--- config.mk ---
export PLATFORM = asap7
export DESIGN_NAME = fetch_unit
export DESIGN_NICKNAME = d
export VERILOG_FILES = /design/src/rtl/fetch_unit.sv
export SDC_FILE = /design/constraint.sdc
export NUM_CORES = 1
export LEC_CHECK = 0
export BUFFER_PORTS_ARGS = -buffer_cell BUFx2_ASAP7_75t_R
export CORE_AREA = 1 1 15.9 10.2
export CORNER = TC
export CTS_CLUSTER_DIAMETER = 8
export CTS_CLUSTER_SIZE = 8
export DETAILED_ROUTE_END_ITERATION = 16
export DIE_AREA = 0 0 16.9 11.2
export MAX_ROUTING_LAYER = M5
export PLACE_DENSITY = 0.69
export SETUP_SLACK_MARGIN = 5.0
export SLEW_MARGIN = 20
export SYNTH_ARGS = -nofsm -noshare
export SYNTH_HDL_FRONTEND = slang
export SYNTH_SLANG_ARGS = --single-unit
--- constraint.sdc ---
# times in ps, capacitances in fF
create_clock -name clk -period 480 [get_ports clk]
set_clock_uncertainty 15 [all_clocks]
set_input_delay 24 -clock clk [delete_from_list [all_inputs] [get_ports clk]]
set_output_delay 24 -clock clk [all_outputs]
set_load 1 [all_outputs]
--- src/rtl/fetch_unit.sv ---
// Instruction fetch front end: one-request-at-a-time fetch from instruction memory,
// a valid/ready hand-off to decode, and PC redirection for jumps, branches and halt.
module fetch_unit #(
  parameter logic [15:0] RESET_PC = 16'h0000
) (
  input  logic        clk,
  input  logic        rst_n,
  output logic        imem_req,
  output logic [15:0] imem_addr,
  input  logic        imem_rvalid,
  input  logic [15:0] imem_rdata,
  output logic        dec_valid,
  input  logic        dec_ready,
  output logic [15:0] dec_insn,
  output logic [15:0] dec_pc,
  input  logic        br_resolve,
  input  logic        br_taken,
  input  logic [15:0] br_target,
  output logic        halted,
  output logic [2:0]  dbg_state
);

  // Decode handshake: the word transfers on any rising edge where dec_valid && dec_ready;
  // dec_insn/dec_pc hold steady while dec_valid is high and dec_ready is low.

  typedef enum logic [2:0] {
    ST_FETCH   = 3'd0,
    ST_WAIT    = 3'd1,
    ST_ISSUE   = 3'd2,
    ST_BR_WAIT = 3'd3,
    ST_HALTED  = 3'd4
  } state_t;

  state_t      state, state_nxt;
  logic [15:0] pc, pc_nxt;
  logic [15:0] insn_q, ipc_q;
  logic        load_insn;
  logic [15:0] rel_off;

  assign rel_off = {{4{insn_q[11]}}, insn_q[11:0]};

  always_comb begin
    state_nxt = state;
    pc_nxt    = pc;
    load_insn = 1'b0;
    case (state)
      ST_FETCH: state_nxt = ST_WAIT;
      ST_WAIT: begin
        if (imem_rvalid) begin
          load_insn = 1'b1;
          state_nxt = ST_ISSUE;
        end
      end
      ST_ISSUE: begin
        if (dec_ready) begin
          if (insn_q == 16'h0000) begin
            state_nxt = ST_HALTED;
          end else if (insn_q[15:14] == 2'b01) begin
            if (insn_q[13]) begin
              state_nxt = ST_BR_WAIT;
            end else begin
              pc_nxt    = insn_q[12] ? (pc + rel_off) : {4'b0000, insn_q[11:0]};
              state_nxt = ST_FETCH;
            end
          end else begin
            pc_nxt    = pc + 16'd1;
            state_nxt = ST_FETCH;
          end
        end
      end
      ST_BR_WAIT: begin
        if (br_resolve) begin
          pc_nxt    = br_taken ? br_target : (pc + 16'd1);
          state_nxt = ST_FETCH;
        end
      end
      ST_HALTED: state_nxt = ST_HALTED;
      default:   state_nxt = ST_FETCH;
    endcase
  end

  always_ff @(posedge clk) begin
    if (!rst_n) begin
      state  <= ST_FETCH;
      pc     <= RESET_PC;
      insn_q <= 16'h0001;
      ipc_q  <= 16'h0000;
    end else begin
      state <= state_nxt;
      pc    <= pc_nxt;
      if (load_insn) begin
        insn_q <= imem_rdata;
        ipc_q  <= pc;
      end
    end
  end

  // Gating with rst_n keeps the request low while reset is held in the FETCH state.
  assign imem_req  = rst_n && (state == ST_FETCH);
  assign imem_addr = pc;
  assign dec_valid = (state == ST_ISSUE);
  assign dec_insn  = insn_q;
  assign dec_pc    = ipc_q;
  assign halted    = (state == ST_HALTED);
  assign dbg_state = state;

endmodule

Word level (Yosys, flattened, before mapping)
Index checks and enable logic that the tools add are counted.
Widths: inputs -> output; s select.

storage, ports and cells
  memories = 0
  ROM bits = 0
  bits of input ports = 38
  latch bits = 0
  word-level logic and storage cells = 39
  bits in writable memories = 0
  output and inout port bits = 54
  bits in registers = 51

operators by class
  multiplexer cells = 17
  reduce and logical (&&, ||, !) cells = 6
  multiply operators = 0
  bitwise gates (word level) = 0
  eq/ne operators = 10
  shift operators = 0
  div/mod/pow operators = 0
  $lt $le $gt $ge = 0
  add/subtract/negate cells = 2

operators by type and width
  kind                   number
  $mux 16                7
  $pmux 16 s2            1
  $add 16x1->16 const B  1
  $add 16x16->16         1
  $logic_not 16->1       1
  $mux 3                 5
  $pmux 3 s5             1
  $eq 3x2->1 const B     2
  $ne 2x2->1 const B     3
  $reduce_and 5->1       1
  $eq 3x1->1 const B     1
  $eq 3x3->1 const B     1
  $logic_not 3->1        1
  $ne 3x3->1 const B     1
  $reduce_and 3->1       1
  $eq 2x1->1 const B     1
  $mux 1                 2
  $mux 2                 1
  $ne 2x1->1 const B     1
  $reduce_bool 2->1      1
  $logic_and 1x1->1      1

Longest topological paths before layout
Gate-level depths: netlist (run 1).

  depth after elaboration = 7
  mapped depth = 11
  gate-level depth less buffers = 10

Least setup slack after synthesis (run 1)
No wires, ideal clock.

  path type = register to register
  start point = register pc[0], in the netlist imem_addr[0]
  end point = register pc[14], in the netlist imem_addr[14]
  arrival = 370.8 ps
  buffers on the path = 1
  slack = 74.1 ps
  required time = 444.9 ps
  setup time = 20.1 ps
  period minus slack after synthesis = 405.9 ps
  cell stages (with the launch flop) = 12
  path through = DFFHQNx1 BUFx2 NOR2x1 FAx1 MAJx2 OA221x2 OR4x1 AND2x2 OA211x2 XNOR2x2 AO221x1 OA211x2

on the way
  word-level cells in the longest chain between the ends = 7
  elaborated cells on any way between the ends = 10
  classes of those cells = add/sub: 2; mux: 8

RTL lines
  item                      RTL line  source
  start: declaration        35        logic [15:0] pc, pc_nxt;
  start signal: assignment  90        pc <= pc_nxt;
  $add 16x16->16            62        pc_nxt = insn_q[12] ? (pc + rel_off) : {4'b0000, insn_q[11:0]};
  $mux 16                   62
  $mux 16                   59        if (insn_q[13]) begin
  $mux 16                   58        end else if (insn_q[15:14] == 2'b01) begin
  $mux 16                   56        if (insn_q == 16'h0000) begin
  $mux 16                   55        if (dec_ready) begin
  $pmux 16 s2 *             46        case (state)

Every way passes the cells marked *; elsewhere a longest branch is shown, timed or not. The select of a mux whose other input is x is not followed.
A chain may end at the register's enable or synchronous reset.

Final worst setup path (run 1)
  start point = register pc[4], in the netlist imem_addr[4]
  end point = register pc[14], in the netlist imem_addr[14]

The elaborated chain is that of the path after synthesis.

==> results.sh, run 1 <==
export IMPL_cts_tree="built"
export IMPL_cts_setup_buffers=0
export IMPL_critPathRequiredTime_ps=524
export IMPL_synth_seq_cells=51
export IMPL_num_rows=33
export IMPL_post_dp_hpwl_mm=1.14
export IMPL_cts_path_max_buffers=2
export IMPL_outcome="finished clean"
export IMPL_synth_top_area_share_pct=24.8
export IMPL_grt_max_degree=47
export IMPL_drtAntennaViolNets=0
export IMPL_diodes=0
export IMPL_ys_seq_area_share_pct=24.8
export IMPL_hold_viol=0
export IMPL_synth_largest_area_cell="DFFHQNx1"
export IMPL_core_area_um2=132
export IMPL_num_vias=5220
export IMPL_min_path_type="input port to register"
export IMPL_syn_area_um2=59.9
export IMPL_ys_top_cells_by_area="DFFHQNx1, OA211x2, XNOR2x2"
export IMPL_max_freq_mhz=2370
export IMPL_hold_buffers=15
export IMPL_slowest_delay_ps=88
export IMPL_track_usage_pct=12.8
export IMPL_area_growth_pct=14.2
export IMPL_syn_num_nets=558
export IMPL_worst_pin_slew_ps=176
export IMPL_relSlewSlack_pct=45.0
export IMPL_port_buffer_count=91
export IMPL_fill_cells=722
export IMPL_synth_ff_type="DFFHQNx1"
export IMPL_crit_type="register to register"
export IMPL_ys_warn_count=1
export IMPL_synth_most_common_cell="INVx1"
export IMPL_die_y_um=11.2
export IMPL_yosys_top_cells_count="INVx1, DFFHQNx1, OA211x2"
export IMPL_grt_overflow=0
export IMPL_avgSynthCellArea_um2=0.115
export IMPL_dieWidth_um=16.9
export IMPL_drv_slew=0
export IMPL_arrival_ps=466
export IMPL_cts_resized=0
export IMPL_dieArea_um2=189
export IMPL_drcViolationCount=0
export IMPL_finalCriticalPeriod_ps=422
export IMPL_finalCritPeriodShare_pct=87.9
export IMPL_drive_above_1_share_pct=51.3
export IMPL_synth_distinct_cells=37
export IMPL_clock_sinks=51
export IMPL_grt_pass1_vias=4666
export IMPL_power_density_mw_per_mm2=5390
export IMPL_firstDrtPassIters=4
export IMPL_nNetsFinal=638
export IMPL_drtIter0Drc=142
export IMPL_ir_worst_vdd_mv=1.71
export IMPL_root_buffer="BUFx4"
export IMPL_cp_end_kind="register"
export IMPL_critPathMaxFanout=9
export IMPL_leakage_nw=69.8
export IMPL_wl_per_cell_um=2.32
export IMPL_htreeDepth=2
export IMPL_maxCapViolCount=0
export IMPL_total_power_mw=0.369
export IMPL_cp_slowest_cell="DFFHQNx1"
export IMPL_finalSetupViolations=0
export IMPL_clk_insertion_delay_late_ps=61
export IMPL_grt_first_pass_wirelength_mm=2.39
export IMPL_rsz0062_at_grt="false"
export IMPL_viasPerCell=7.84
export IMPL_path_cells="OR5x1 -> OR4x1 -> OR2x2 -> OR3x1 -> AND2x2 -> AO221x1 -> AO221x1 -> OA211x2"
export IMPL_drt_total_wl_mm=1.55
export IMPL_start_util_pct=45.3
export IMPL_path_common_cell="AO221x1"
export IMPL_fin_setup_tns_ps=0
export IMPL_pin_count=92
export IMPL_async_flop_share_pct=0
export IMPL_routabilityCongestion=0.659
export IMPL_startpoint_type="register"
export IMPL_synthCells=519
export IMPL_cts_buffers=5
export IMPL_clk_pin_slew_ps=31
[path summary, 6_finish.rpt]
kind | startpoint | endpoint | slack [ps] | cells past startpoint
worst max register to register | imem_addr[4] | imem_addr[14] | 58 | 8
worst max-delay path | imem_addr[4] | imem_addr[14] | 58 | 8
worst min-delay path | imem_rvalid | dec_insn[0] | 1 | 3
worst min register to register | dec_pc[4] | dec_pc[4] | 60 | 2
[flip-flops by register name, summed over array words and instances, names as in the netlist]
signal     cells
dbg_state      3
imem_addr     16
dec_pc        16
dec_insn      16
[power breakdown]
part           leakage (nW)  internal (mW)  switching [mW]
registers              11.3          0.141          0.0132
clock network          1.69         0.0504          0.0447
logic                  56.8         0.0629          0.0568
total                  69.8          0.254           0.115
[layout make-up]
class                   instances  area (µm²)  area share [%]
multi-input cells             359        38.7            56.6
well taps                      66        1.92            2.81
repair buffers                121        9.01            13.2
clock buffers                   8        1.22            1.79
flip-flops and latches         51        14.9            21.7
inverters                      61        2.67            3.90
[per-stage QoR]
stage | area (µm²) | setup WS [ps] | std cells | hold WS (ps) | util, %
final | 68.4 | 57.9 | 666 | 1.18 | 51.7
after global routing | 68.4 | 48.9 | 666 | 2.26 | 51.7
after CTS | 68.3 | 59.2 | 664 | 0.0923 | 51.6
after detailed placement | 66.0 | 64.4 | 641 | 57.5 | 49.9
after global placement | 66.0 | 68.7 | 641 | 57.8 | 49.9
after floorplan | 59.9 | 74.1 | 519 | 34.3 | -
[layer usage]
layer  track usage, %  wire length (µm)  part of all wire (%)
M2               25.3               660                    43
M3               17.6               650                    42
M4               3.06               189                    12
M5               2.00                44                   2.8
M6                  -                 0                     0
M7                  -                 0                     0
[worst max-delay path, delay by kind of cell, from the launching register on]
family             cells  cell delay (ps)
DFF                    1               88
AOI/OAI and AO/OA      3               96
and+or+nand+nor        5              219
[layout by cell type, fill, tap and decap left out, drive strengths merged]
cell type	netlist	layout
MAJ	8	8
NAND3	1	1
AND2	29	29
AOI21	8	8
AO22	1	1
AO32	4	4
OA221	1	1
NOR3	1	1
AOI211	4	4
DFFHQN	51	51
XNOR2	28	28
AND5	1	1
OA22	4	4
FA	1	1
AOI221	1	1
OR3	28	28
XOR2	8	8
OAI21	13	13
BUF	48	129
AND4	7	7
OA21	16	16
AO221	4	4
OA211	51	51
OR5	2	2
OA222	2	2
OR2	32	32
AO33	1	1
OR4	6	6
INV	61	61
AND3	18	18
NOR2	8	8
AO21	40	40
NAND2	31	31
[logic make-up (layout without fill, tap and decap cells)]
kind of cell	count (synthesis)	after routing	synth area share (%)
flip-flops	51	51	24.8
adder cells (fa/ha/maj)	9	9	2.09
AO/OA/AOI/OAI	150	150	28.2
buffers and inverters	109	190	10.5
XOR/XNOR	36	36	9.66
AND/OR/NAND/NOR	164	164	24.6
(Power assumes the default switching activity.)
==> run 2: changes to the inputs <==
--- a/config.mk
+++ b/config.mk
@@ -6,14 +6,14 @@
 export NUM_CORES = 1
 export LEC_CHECK = 0
 export BUFFER_PORTS_ARGS = -buffer_cell BUFx2_ASAP7_75t_R
-export CORE_AREA = 1 1 15.9 10.2
+export CORE_AREA = 1 1 12.6 12.8
 export CORNER = TC
 export CTS_CLUSTER_DIAMETER = 8
 export CTS_CLUSTER_SIZE = 8
 export DETAILED_ROUTE_END_ITERATION = 16
-export DIE_AREA = 0 0 16.9 11.2
+export DIE_AREA = 0 0 13.6 13.8
 export MAX_ROUTING_LAYER = M5
-export PLACE_DENSITY = 0.69
+export PLACE_DENSITY = 0.68
 export SETUP_SLACK_MARGIN = 5.0
 export SLEW_MARGIN = 20
 export SYNTH_ARGS = -nofsm -noshare
==> run 2 against run 1 <==
Against the previous run: critical path depth grew 2; die area shrank 0.85%; global-route usage grew 0.096 points; non-clock buffer count grew 3; sequential power is essentially flat; hold slack gained 2.4 ps; highest routed layer unchanged; fmax shrank 3.6%; sequential cell count is the same; combinational power is essentially flat.
==> results.sh, run 2 (synthesis gave the netlist of run 1 again) <==
export IMPL_min_path_type="input port to register"
export IMPL_routabilityCongestion=0.622
export IMPL_p_clk_share_pct=21.8
export IMPL_stdcell_area_um2=68.9
export IMPL_arrival_ps=481
export IMPL_cts_resized=0
export IMPL_dieWidth_um=13.6
export IMPL_drtIter0Drc=174
export IMPL_hold_viol=0
export IMPL_start_util_pct=44.7
export IMPL_cp_num_buf_inv=1
export IMPL_diodes=0
export IMPL_htreeDepth=2
export IMPL_switching_share_pct=32.3
export IMPL_cts_tree="built"
export IMPL_crit_end="imem_addr[14]"
export IMPL_r2r_end="imem_addr[14]"
export IMPL_grt_first_pass_wirelength_mm=2.37
export IMPL_track_usage_pct=12.9
export IMPL_grt_overflow=0
export IMPL_max_freq_mhz=2280
export IMPL_grt_pass1_vias=4744
export IMPL_p_switching_mw=0.113
export IMPL_pin_count=92
export IMPL_finalSetupViolations=0
export IMPL_root_buffer="BUFx4"
export IMPL_critical_path_top_delay_family="compound AO/OA/AOI/OAI gates"
export IMPL_cts_setup_buffers=0
export IMPL_drv_slew=0
export IMPL_ir_worst_vdd_mv=1.94
export IMPL_placed_cell_area_um2=66.6
export IMPL_r2r_cells=10
export IMPL_nNetsFinal=641
export IMPL_internal_power_mw=0.236
export IMPL_layout_common_cells="BUFx2, INVx1, OA211x2, DFFHQNx1, AO21x1"
export IMPL_port_buffer_count=91
export IMPL_leakage_nw=69.6
export IMPL_viasPerCell=7.26
export IMPL_rsz0062_at_grt="false"
export IMPL_hold_path_cell_count=5
export IMPL_num_rows=43
export IMPL_dieArea_um2=188
export IMPL_area_growth_pct=15.0
export IMPL_worstSetupStartpoint="imem_addr[1]"
export IMPL_cp_end_kind="register"
export IMPL_cts_buffers=5
export IMPL_drive_above_1_share_pct=51.6
export IMPL_grt_max_degree=47
export IMPL_final_common_cell="BUFx2"
export IMPL_critPathRequiredTime_ps=524
export IMPL_power_density_mw_per_mm2=5070
export IMPL_critPathMaxFanout=8
export IMPL_combPwrFrac_pct=34.2
export IMPL_crit_type="register to register"
export IMPL_maxCapViolCount=0
export IMPL_drt_total_wl_mm=1.50
export IMPL_path_cells="INVx1 -> FAx1 -> MAJx2 -> OA221x2 -> OR4x1 -> AND2x2 -> OA211x2 -> XNOR2x2 -> AO221x1 -> OA211x2"
export IMPL_ff_latch_area_um2=14.9
export IMPL_clock_sinks=51
export IMPL_fin_setup_tns_ps=0
export IMPL_cp_slowest_cell="DFFHQNx1"
export IMPL_drcViolationCount=0
export IMPL_fill_cells=712
export IMPL_multi_input_area_um2=38.7
export IMPL_path_common_cell="OA211x2"
export IMPL_slowest_delay_ps=82
export IMPL_firstDrtPassIters=4
export IMPL_die_y_um=13.8
export IMPL_outcome="finished clean"
export IMPL_core_area_um2=134
export IMPL_worst_pin_slew_ps=170
export IMPL_finalCritPeriodShare_pct=91.2
export IMPL_crit_reg2reg_launch="imem_addr[1]"
export IMPL_seq_power_share_pct=44.0
export IMPL_cts_path_max_buffers=2
export IMPL_startpoint_type="register"
export IMPL_num_vias=5001
export IMPL_clk_pin_slew_ps=30
export IMPL_clk_insertion_delay_late_ps=62
export IMPL_reg2reg_slack_ps=42
export IMPL_post_dp_hpwl_mm=1.08
export IMPL_cp_depth=10
export IMPL_wl_per_cell_um=2.18
export IMPL_drtAntennaViolNets=0
export IMPL_finalCriticalPeriod_ps=438
export IMPL_relSlewSlack_pct=46.8
==> run 2: worst min-delay path: stages <==
cell and delay (ps):
BUFx2 15, INVx1 7, OA211x2 24, OR3x1 17
AOI21x1 9
==> run 2: worst min-delay path by stage <==
stage / start / end / slack, ps
after global placement: imem_rdata[0] / dec_insn[0] / 57
after CTS: imem_rvalid / dec_insn[0] / 0.03
after floorplan: dec_ready / dbg_state[0] / 34
final: br_target[3] / imem_addr[3] / 4
after global routing: br_target[3] / imem_addr[3] / 1
after detailed placement: imem_rdata[0] / dec_insn[0] / 57
==> run 2: cell type report <==
cell class                 count  share of cell area, %
multi-input combinational    359                   56.2
clock buffer                   7                   1.21
tap                           86                   3.64
timing repair buffer         124                   13.4
inverter                      61                   3.87
sequential                    51                   21.6
clock inverter                 1                  0.106
==> run 2: power by group through the flow <==
stage               Combinational, mW  Sequential (mW)  Clock, mW
detailed placement              0.116            0.159          0
global placement                0.116            0.159          0
global route                    0.125            0.155     0.0810
floorplan                      0.0987            0.152          0
CTS                             0.119            0.154     0.0769
finish                          0.119            0.154     0.0761
==> run 2: what timing repair did <==
| item | 4_1_cts | 5_1_grt |
|---|---|---|
| endpoints found under the hold margin | 18 | 1 |
| hold buffers | 18 | 1 |
| endpoints found under the setup margin | 0 | 0 |
==> run 2: per-stage QoR <==
step	hold slack, ps	worst slack (ps)	power, mW	util (%)	instances
2_1_floorplan	34.3	74.1	0.251	-	519
3_3_place_gp	56.9	55.2	0.275	49.7	662
3_5_place_dp	57.3	48.9	0.275	49.7	662
4_1_cts	0.0265	44.9	0.350	51.3	688
5_1_grt	1.43	35.8	0.361	51.4	689
6_report	3.55	42.1	0.349	51.4	689
==> run 2: per-layer routing <==
layer | share of wire [%] | wire (µm) | global-route usage [%] | vias up
M1 | - | - | - | 1940
M2 | 40 | 593 | 22.9 | 2679
M3 | 49 | 728 | 19.9 | 317
M4 | 8.5 | 127 | 2.59 | 65
M5 | 3.3 | 49 | 2.74 | 0
M6 | 0 | 0 | - | 0
M7 | 0 | 0 | - | -
==> run 3: changes to the inputs <==
--- a/config.mk
+++ b/config.mk
@@ -5,13 +5,14 @@
 export SDC_FILE = /design/constraint.sdc
 export NUM_CORES = 1
 export LEC_CHECK = 0
+export ABC_AREA = 1
 export BUFFER_PORTS_ARGS = -buffer_cell BUFx2_ASAP7_75t_R
-export CORE_AREA = 1 1 12.6 12.8
+export CORE_AREA = 1 1 13.3 13.5
 export CORNER = TC
 export CTS_CLUSTER_DIAMETER = 8
 export CTS_CLUSTER_SIZE = 8
 export DETAILED_ROUTE_END_ITERATION = 16
-export DIE_AREA = 0 0 13.6 13.8
+export DIE_AREA = 0 0 14.3 14.5
 export MAX_ROUTING_LAYER = M5
 export PLACE_DENSITY = 0.68
 export SETUP_SLACK_MARGIN = 5.0
==> run 3 against run 2 <==
Against the previous run: hold slack got worse by 2.3 ps; global-route usage decreased by 0.91 points; count of clock-buffer cells in the layout unchanged; synthesized area increased by 12%; largest power group is now combinational cells; register-to-register slack improved by 64 ps; routed wire length increased by 6.1%; critical endpoint is now imem_addr[2]; non-clock buffer count increased by 23.
==> results.sh, run 3 <==
export IMPL_fin_cells=793
export IMPL_path_common_cell="OAI21x1"
export IMPL_relSlewSlack_pct=49.7
export IMPL_clk_pin_slew_ps=33
export IMPL_die_y_um=14.5
export IMPL_maxCapViolCount=0
export IMPL_grt_first_pass_wirelength_mm=2.46
export IMPL_critPathRequiredTime_ps=510
export IMPL_hold_path_cell_count=5
export IMPL_drtIter0Drc=59
export IMPL_final_common_cell="BUFx2"
export IMPL_ys_warn_count=1
export IMPL_drive_above_1_share_pct=47.5
export IMPL_fin_setup_tns_ps=0
export IMPL_critPathMaxFanout=23
export IMPL_dpl_worst_slack_ps=110
export IMPL_num_vias=5372
export IMPL_placed_cell_area_um2=74.2
export IMPL_synth_largest_area_cell="DFFHQNx1"
export IMPL_crit_type="register to register"
export IMPL_ff_latch_area_um2=14.9
export IMPL_drt_total_wl_mm=1.59
export IMPL_cts_tree="built"
export IMPL_critical_path_top_delay_family="buffers and inverters"
export IMPL_core_area_um2=152
export IMPL_avgSynthCellArea_um2=0.116
export IMPL_num_rows=46
export IMPL_startpoint_type="register"
export IMPL_clk_insertion_delay_late_ps=61
export IMPL_root_buffer="BUFx4"
export IMPL_ir_worst_vdd_mv=2.35
export IMPL_cp_end_kind="register"
export IMPL_power_density_mw_per_mm2=7430
export IMPL_synthCells=583
export IMPL_r2r_end="imem_addr[2]"
export IMPL_final_core_util_pct=51.8
export IMPL_yosys_top_cells_count="OA21x2, INVx1, NOR2x1"
export IMPL_synth_distinct_cells=35
export IMPL_firstDrtPassIters=4
export IMPL_nNetsFinal=739
export IMPL_synth_ff_type="DFFHQNx1"
export IMPL_outcome="finished clean"
export IMPL_hold_viol=0
export IMPL_arrival_ps=405
export IMPL_ys_top_cells_by_area="DFFHQNx1, OA21x2, AOI21x1"
export IMPL_start_util_pct=44.3
export IMPL_cts_buffers=5
export IMPL_synth_most_common_cell="OA21x2"
export IMPL_dpl_cell_count=735
export IMPL_finalSetupViolations=0
export IMPL_min_path_type="input port to register"
export IMPL_wl_per_cell_um=2.01
export IMPL_grt_overflow=0
export IMPL_fin_ws_ps=106
export IMPL_crit_reg2reg_launch="dbg_state[1]"
export IMPL_routabilityCongestion=0.614
export IMPL_dieArea_um2=207
export IMPL_total_power_mw=0.586
export IMPL_syn_area_um2=67.4
export IMPL_synth_top_area_share_pct=22.1
export IMPL_port_buffer_count=91
export IMPL_cp_num_buf_inv=3
export IMPL_track_usage_pct=12.0
export IMPL_drv_slew=0
export IMPL_syn_num_nets=622
export IMPL_multi_input_area_um2=45.7
export IMPL_cts_path_max_buffers=2
export IMPL_viasPerCell=6.77
export IMPL_finalCriticalPeriod_ps=374
export IMPL_grt_pass1_vias=5204
export IMPL_leakage_nw=74.8
export IMPL_worst_pin_slew_ps=161
export IMPL_post_dp_hpwl_mm=1.25
export IMPL_htreeDepth=2
export IMPL_grt_max_degree=35
export IMPL_async_flop_share_pct=0
export IMPL_finalCritPeriodShare_pct=78.0
export IMPL_layout_common_cells="BUFx2, OA21x2, INVx1"
export IMPL_path_cells="INVx4 -> NAND2x2 -> NOR2x1 -> INVx3 -> OAI21x1 -> OR3x1 -> NOR2x2 -> BUFx3 -> OAI21x1 -> AOI21x1"
export IMPL_drcViolationCount=0
export IMPL_clock_sinks=51
export IMPL_area_growth_pct=17.1
export IMPL_drtAntennaViolNets=0
export IMPL_hold_path_end="imem_addr[13]"
export IMPL_rsz0062_at_grt="false"
export IMPL_reg2reg_slack_ps=106
export IMPL_diodes=0
export IMPL_dieWidth_um=14.3
export IMPL_holdWs_ps=1.24
export IMPL_fill_cells=794
export IMPL_synth_seq_cells=51
export IMPL_ys_seq_area_share_pct=22.1
export IMPL_cp_slowest_cell="DFFHQNx1"
export IMPL_max_freq_mhz=2670
export IMPL_pin_count=92
export IMPL_r2r_cells=10
export IMPL_slowest_delay_ps=77
export IMPL_worstHoldStart="br_target[13]"
export IMPL_stdcell_area_um2=78.9
[run 3: changes by cell type after synthesis, sizes merged, moves of 31 or more]
cell / previous run / this run
NOR2: 8 / 56
OA21: 16 / 96
OAI21: 13 / 44
AOI21: 8 / 44
OR2: 32 / 1
OA211: 51 / 4
[run 3: cell type report]
class | count | share of cell area (%)
sequential | 51 | 18.9
timing repair buffer | 147 | 13.7
inverter | 82 | 4.81
clock buffer | 7 | 1.16
multi-input combinational | 413 | 57.9
clock inverter | 1 | 0.148
tap | 92 | 3.40
[run 3: worst max-delay path by stage]
stage / from / cells after the start / slack [ps] / to
floorplan: dec_insn[1] / 11 / 151 / imem_addr[8]
global placement: dbg_state[1] / 10 / 118 / imem_addr[14]
detailed placement: dbg_state[1] / 10 / 110 / imem_addr[14]
CTS: dbg_state[1] / 10 / 109 / imem_addr[2]
global route: dbg_state[1] / 10 / 91 / imem_addr[4]
finish: dbg_state[1] / 10 / 106 / imem_addr[2]
[run 3: logic make-up (layout without fill, tap and decap cells)]
| family | after synthesis | count (layout) | share of synthesized area [%] |
|---|---|---|---|
| AOI/OAI and AO/OA | 222 | 222 | 36.3 |
| and+or+nand+nor | 147 | 147 | 21.0 |
| buffers and inverters | 119 | 237 | 10.1 |
| DFF | 51 | 51 | 22.1 |
| xor gates and xnor gates | 43 | 43 | 10.2 |
| adders and majority gates | 1 | 1 | 0.303 |
[run 3: power breakdown]
group          switching (mW)  leakage, nW  internal, mW
registers              0.0361         11.4         0.164
clock network          0.0448         1.36        0.0380
logic                   0.155         62.0         0.148
total                   0.236         74.8         0.350
[run 3: what timing repair did]
item	CTS	global route
resized for setup	0	0
endpoints found under the hold margin	21	7
setup endpoints to repair	0	0
setup buffers	0	0
hold buffers	43	7
[run 3: layer usage]
layer	wire (µm)	GRT usage (%)
M3	780	19.0
M5	65	3.07
M7	0	-
M6	0	-
M2	620	20.9
M4	123	1.62
[run 3: worst register-to-register path, stage delays in order, from the launching register on]
cell      delay (ps)
DFFHQNx1          77
INVx4             14
NAND2x2           18
NOR2x1            22
INVx3             36
OAI21x1           24
OR3x1             42
NOR2x2            16
BUFx3             49
OAI21x1           31
AOI21x1           14
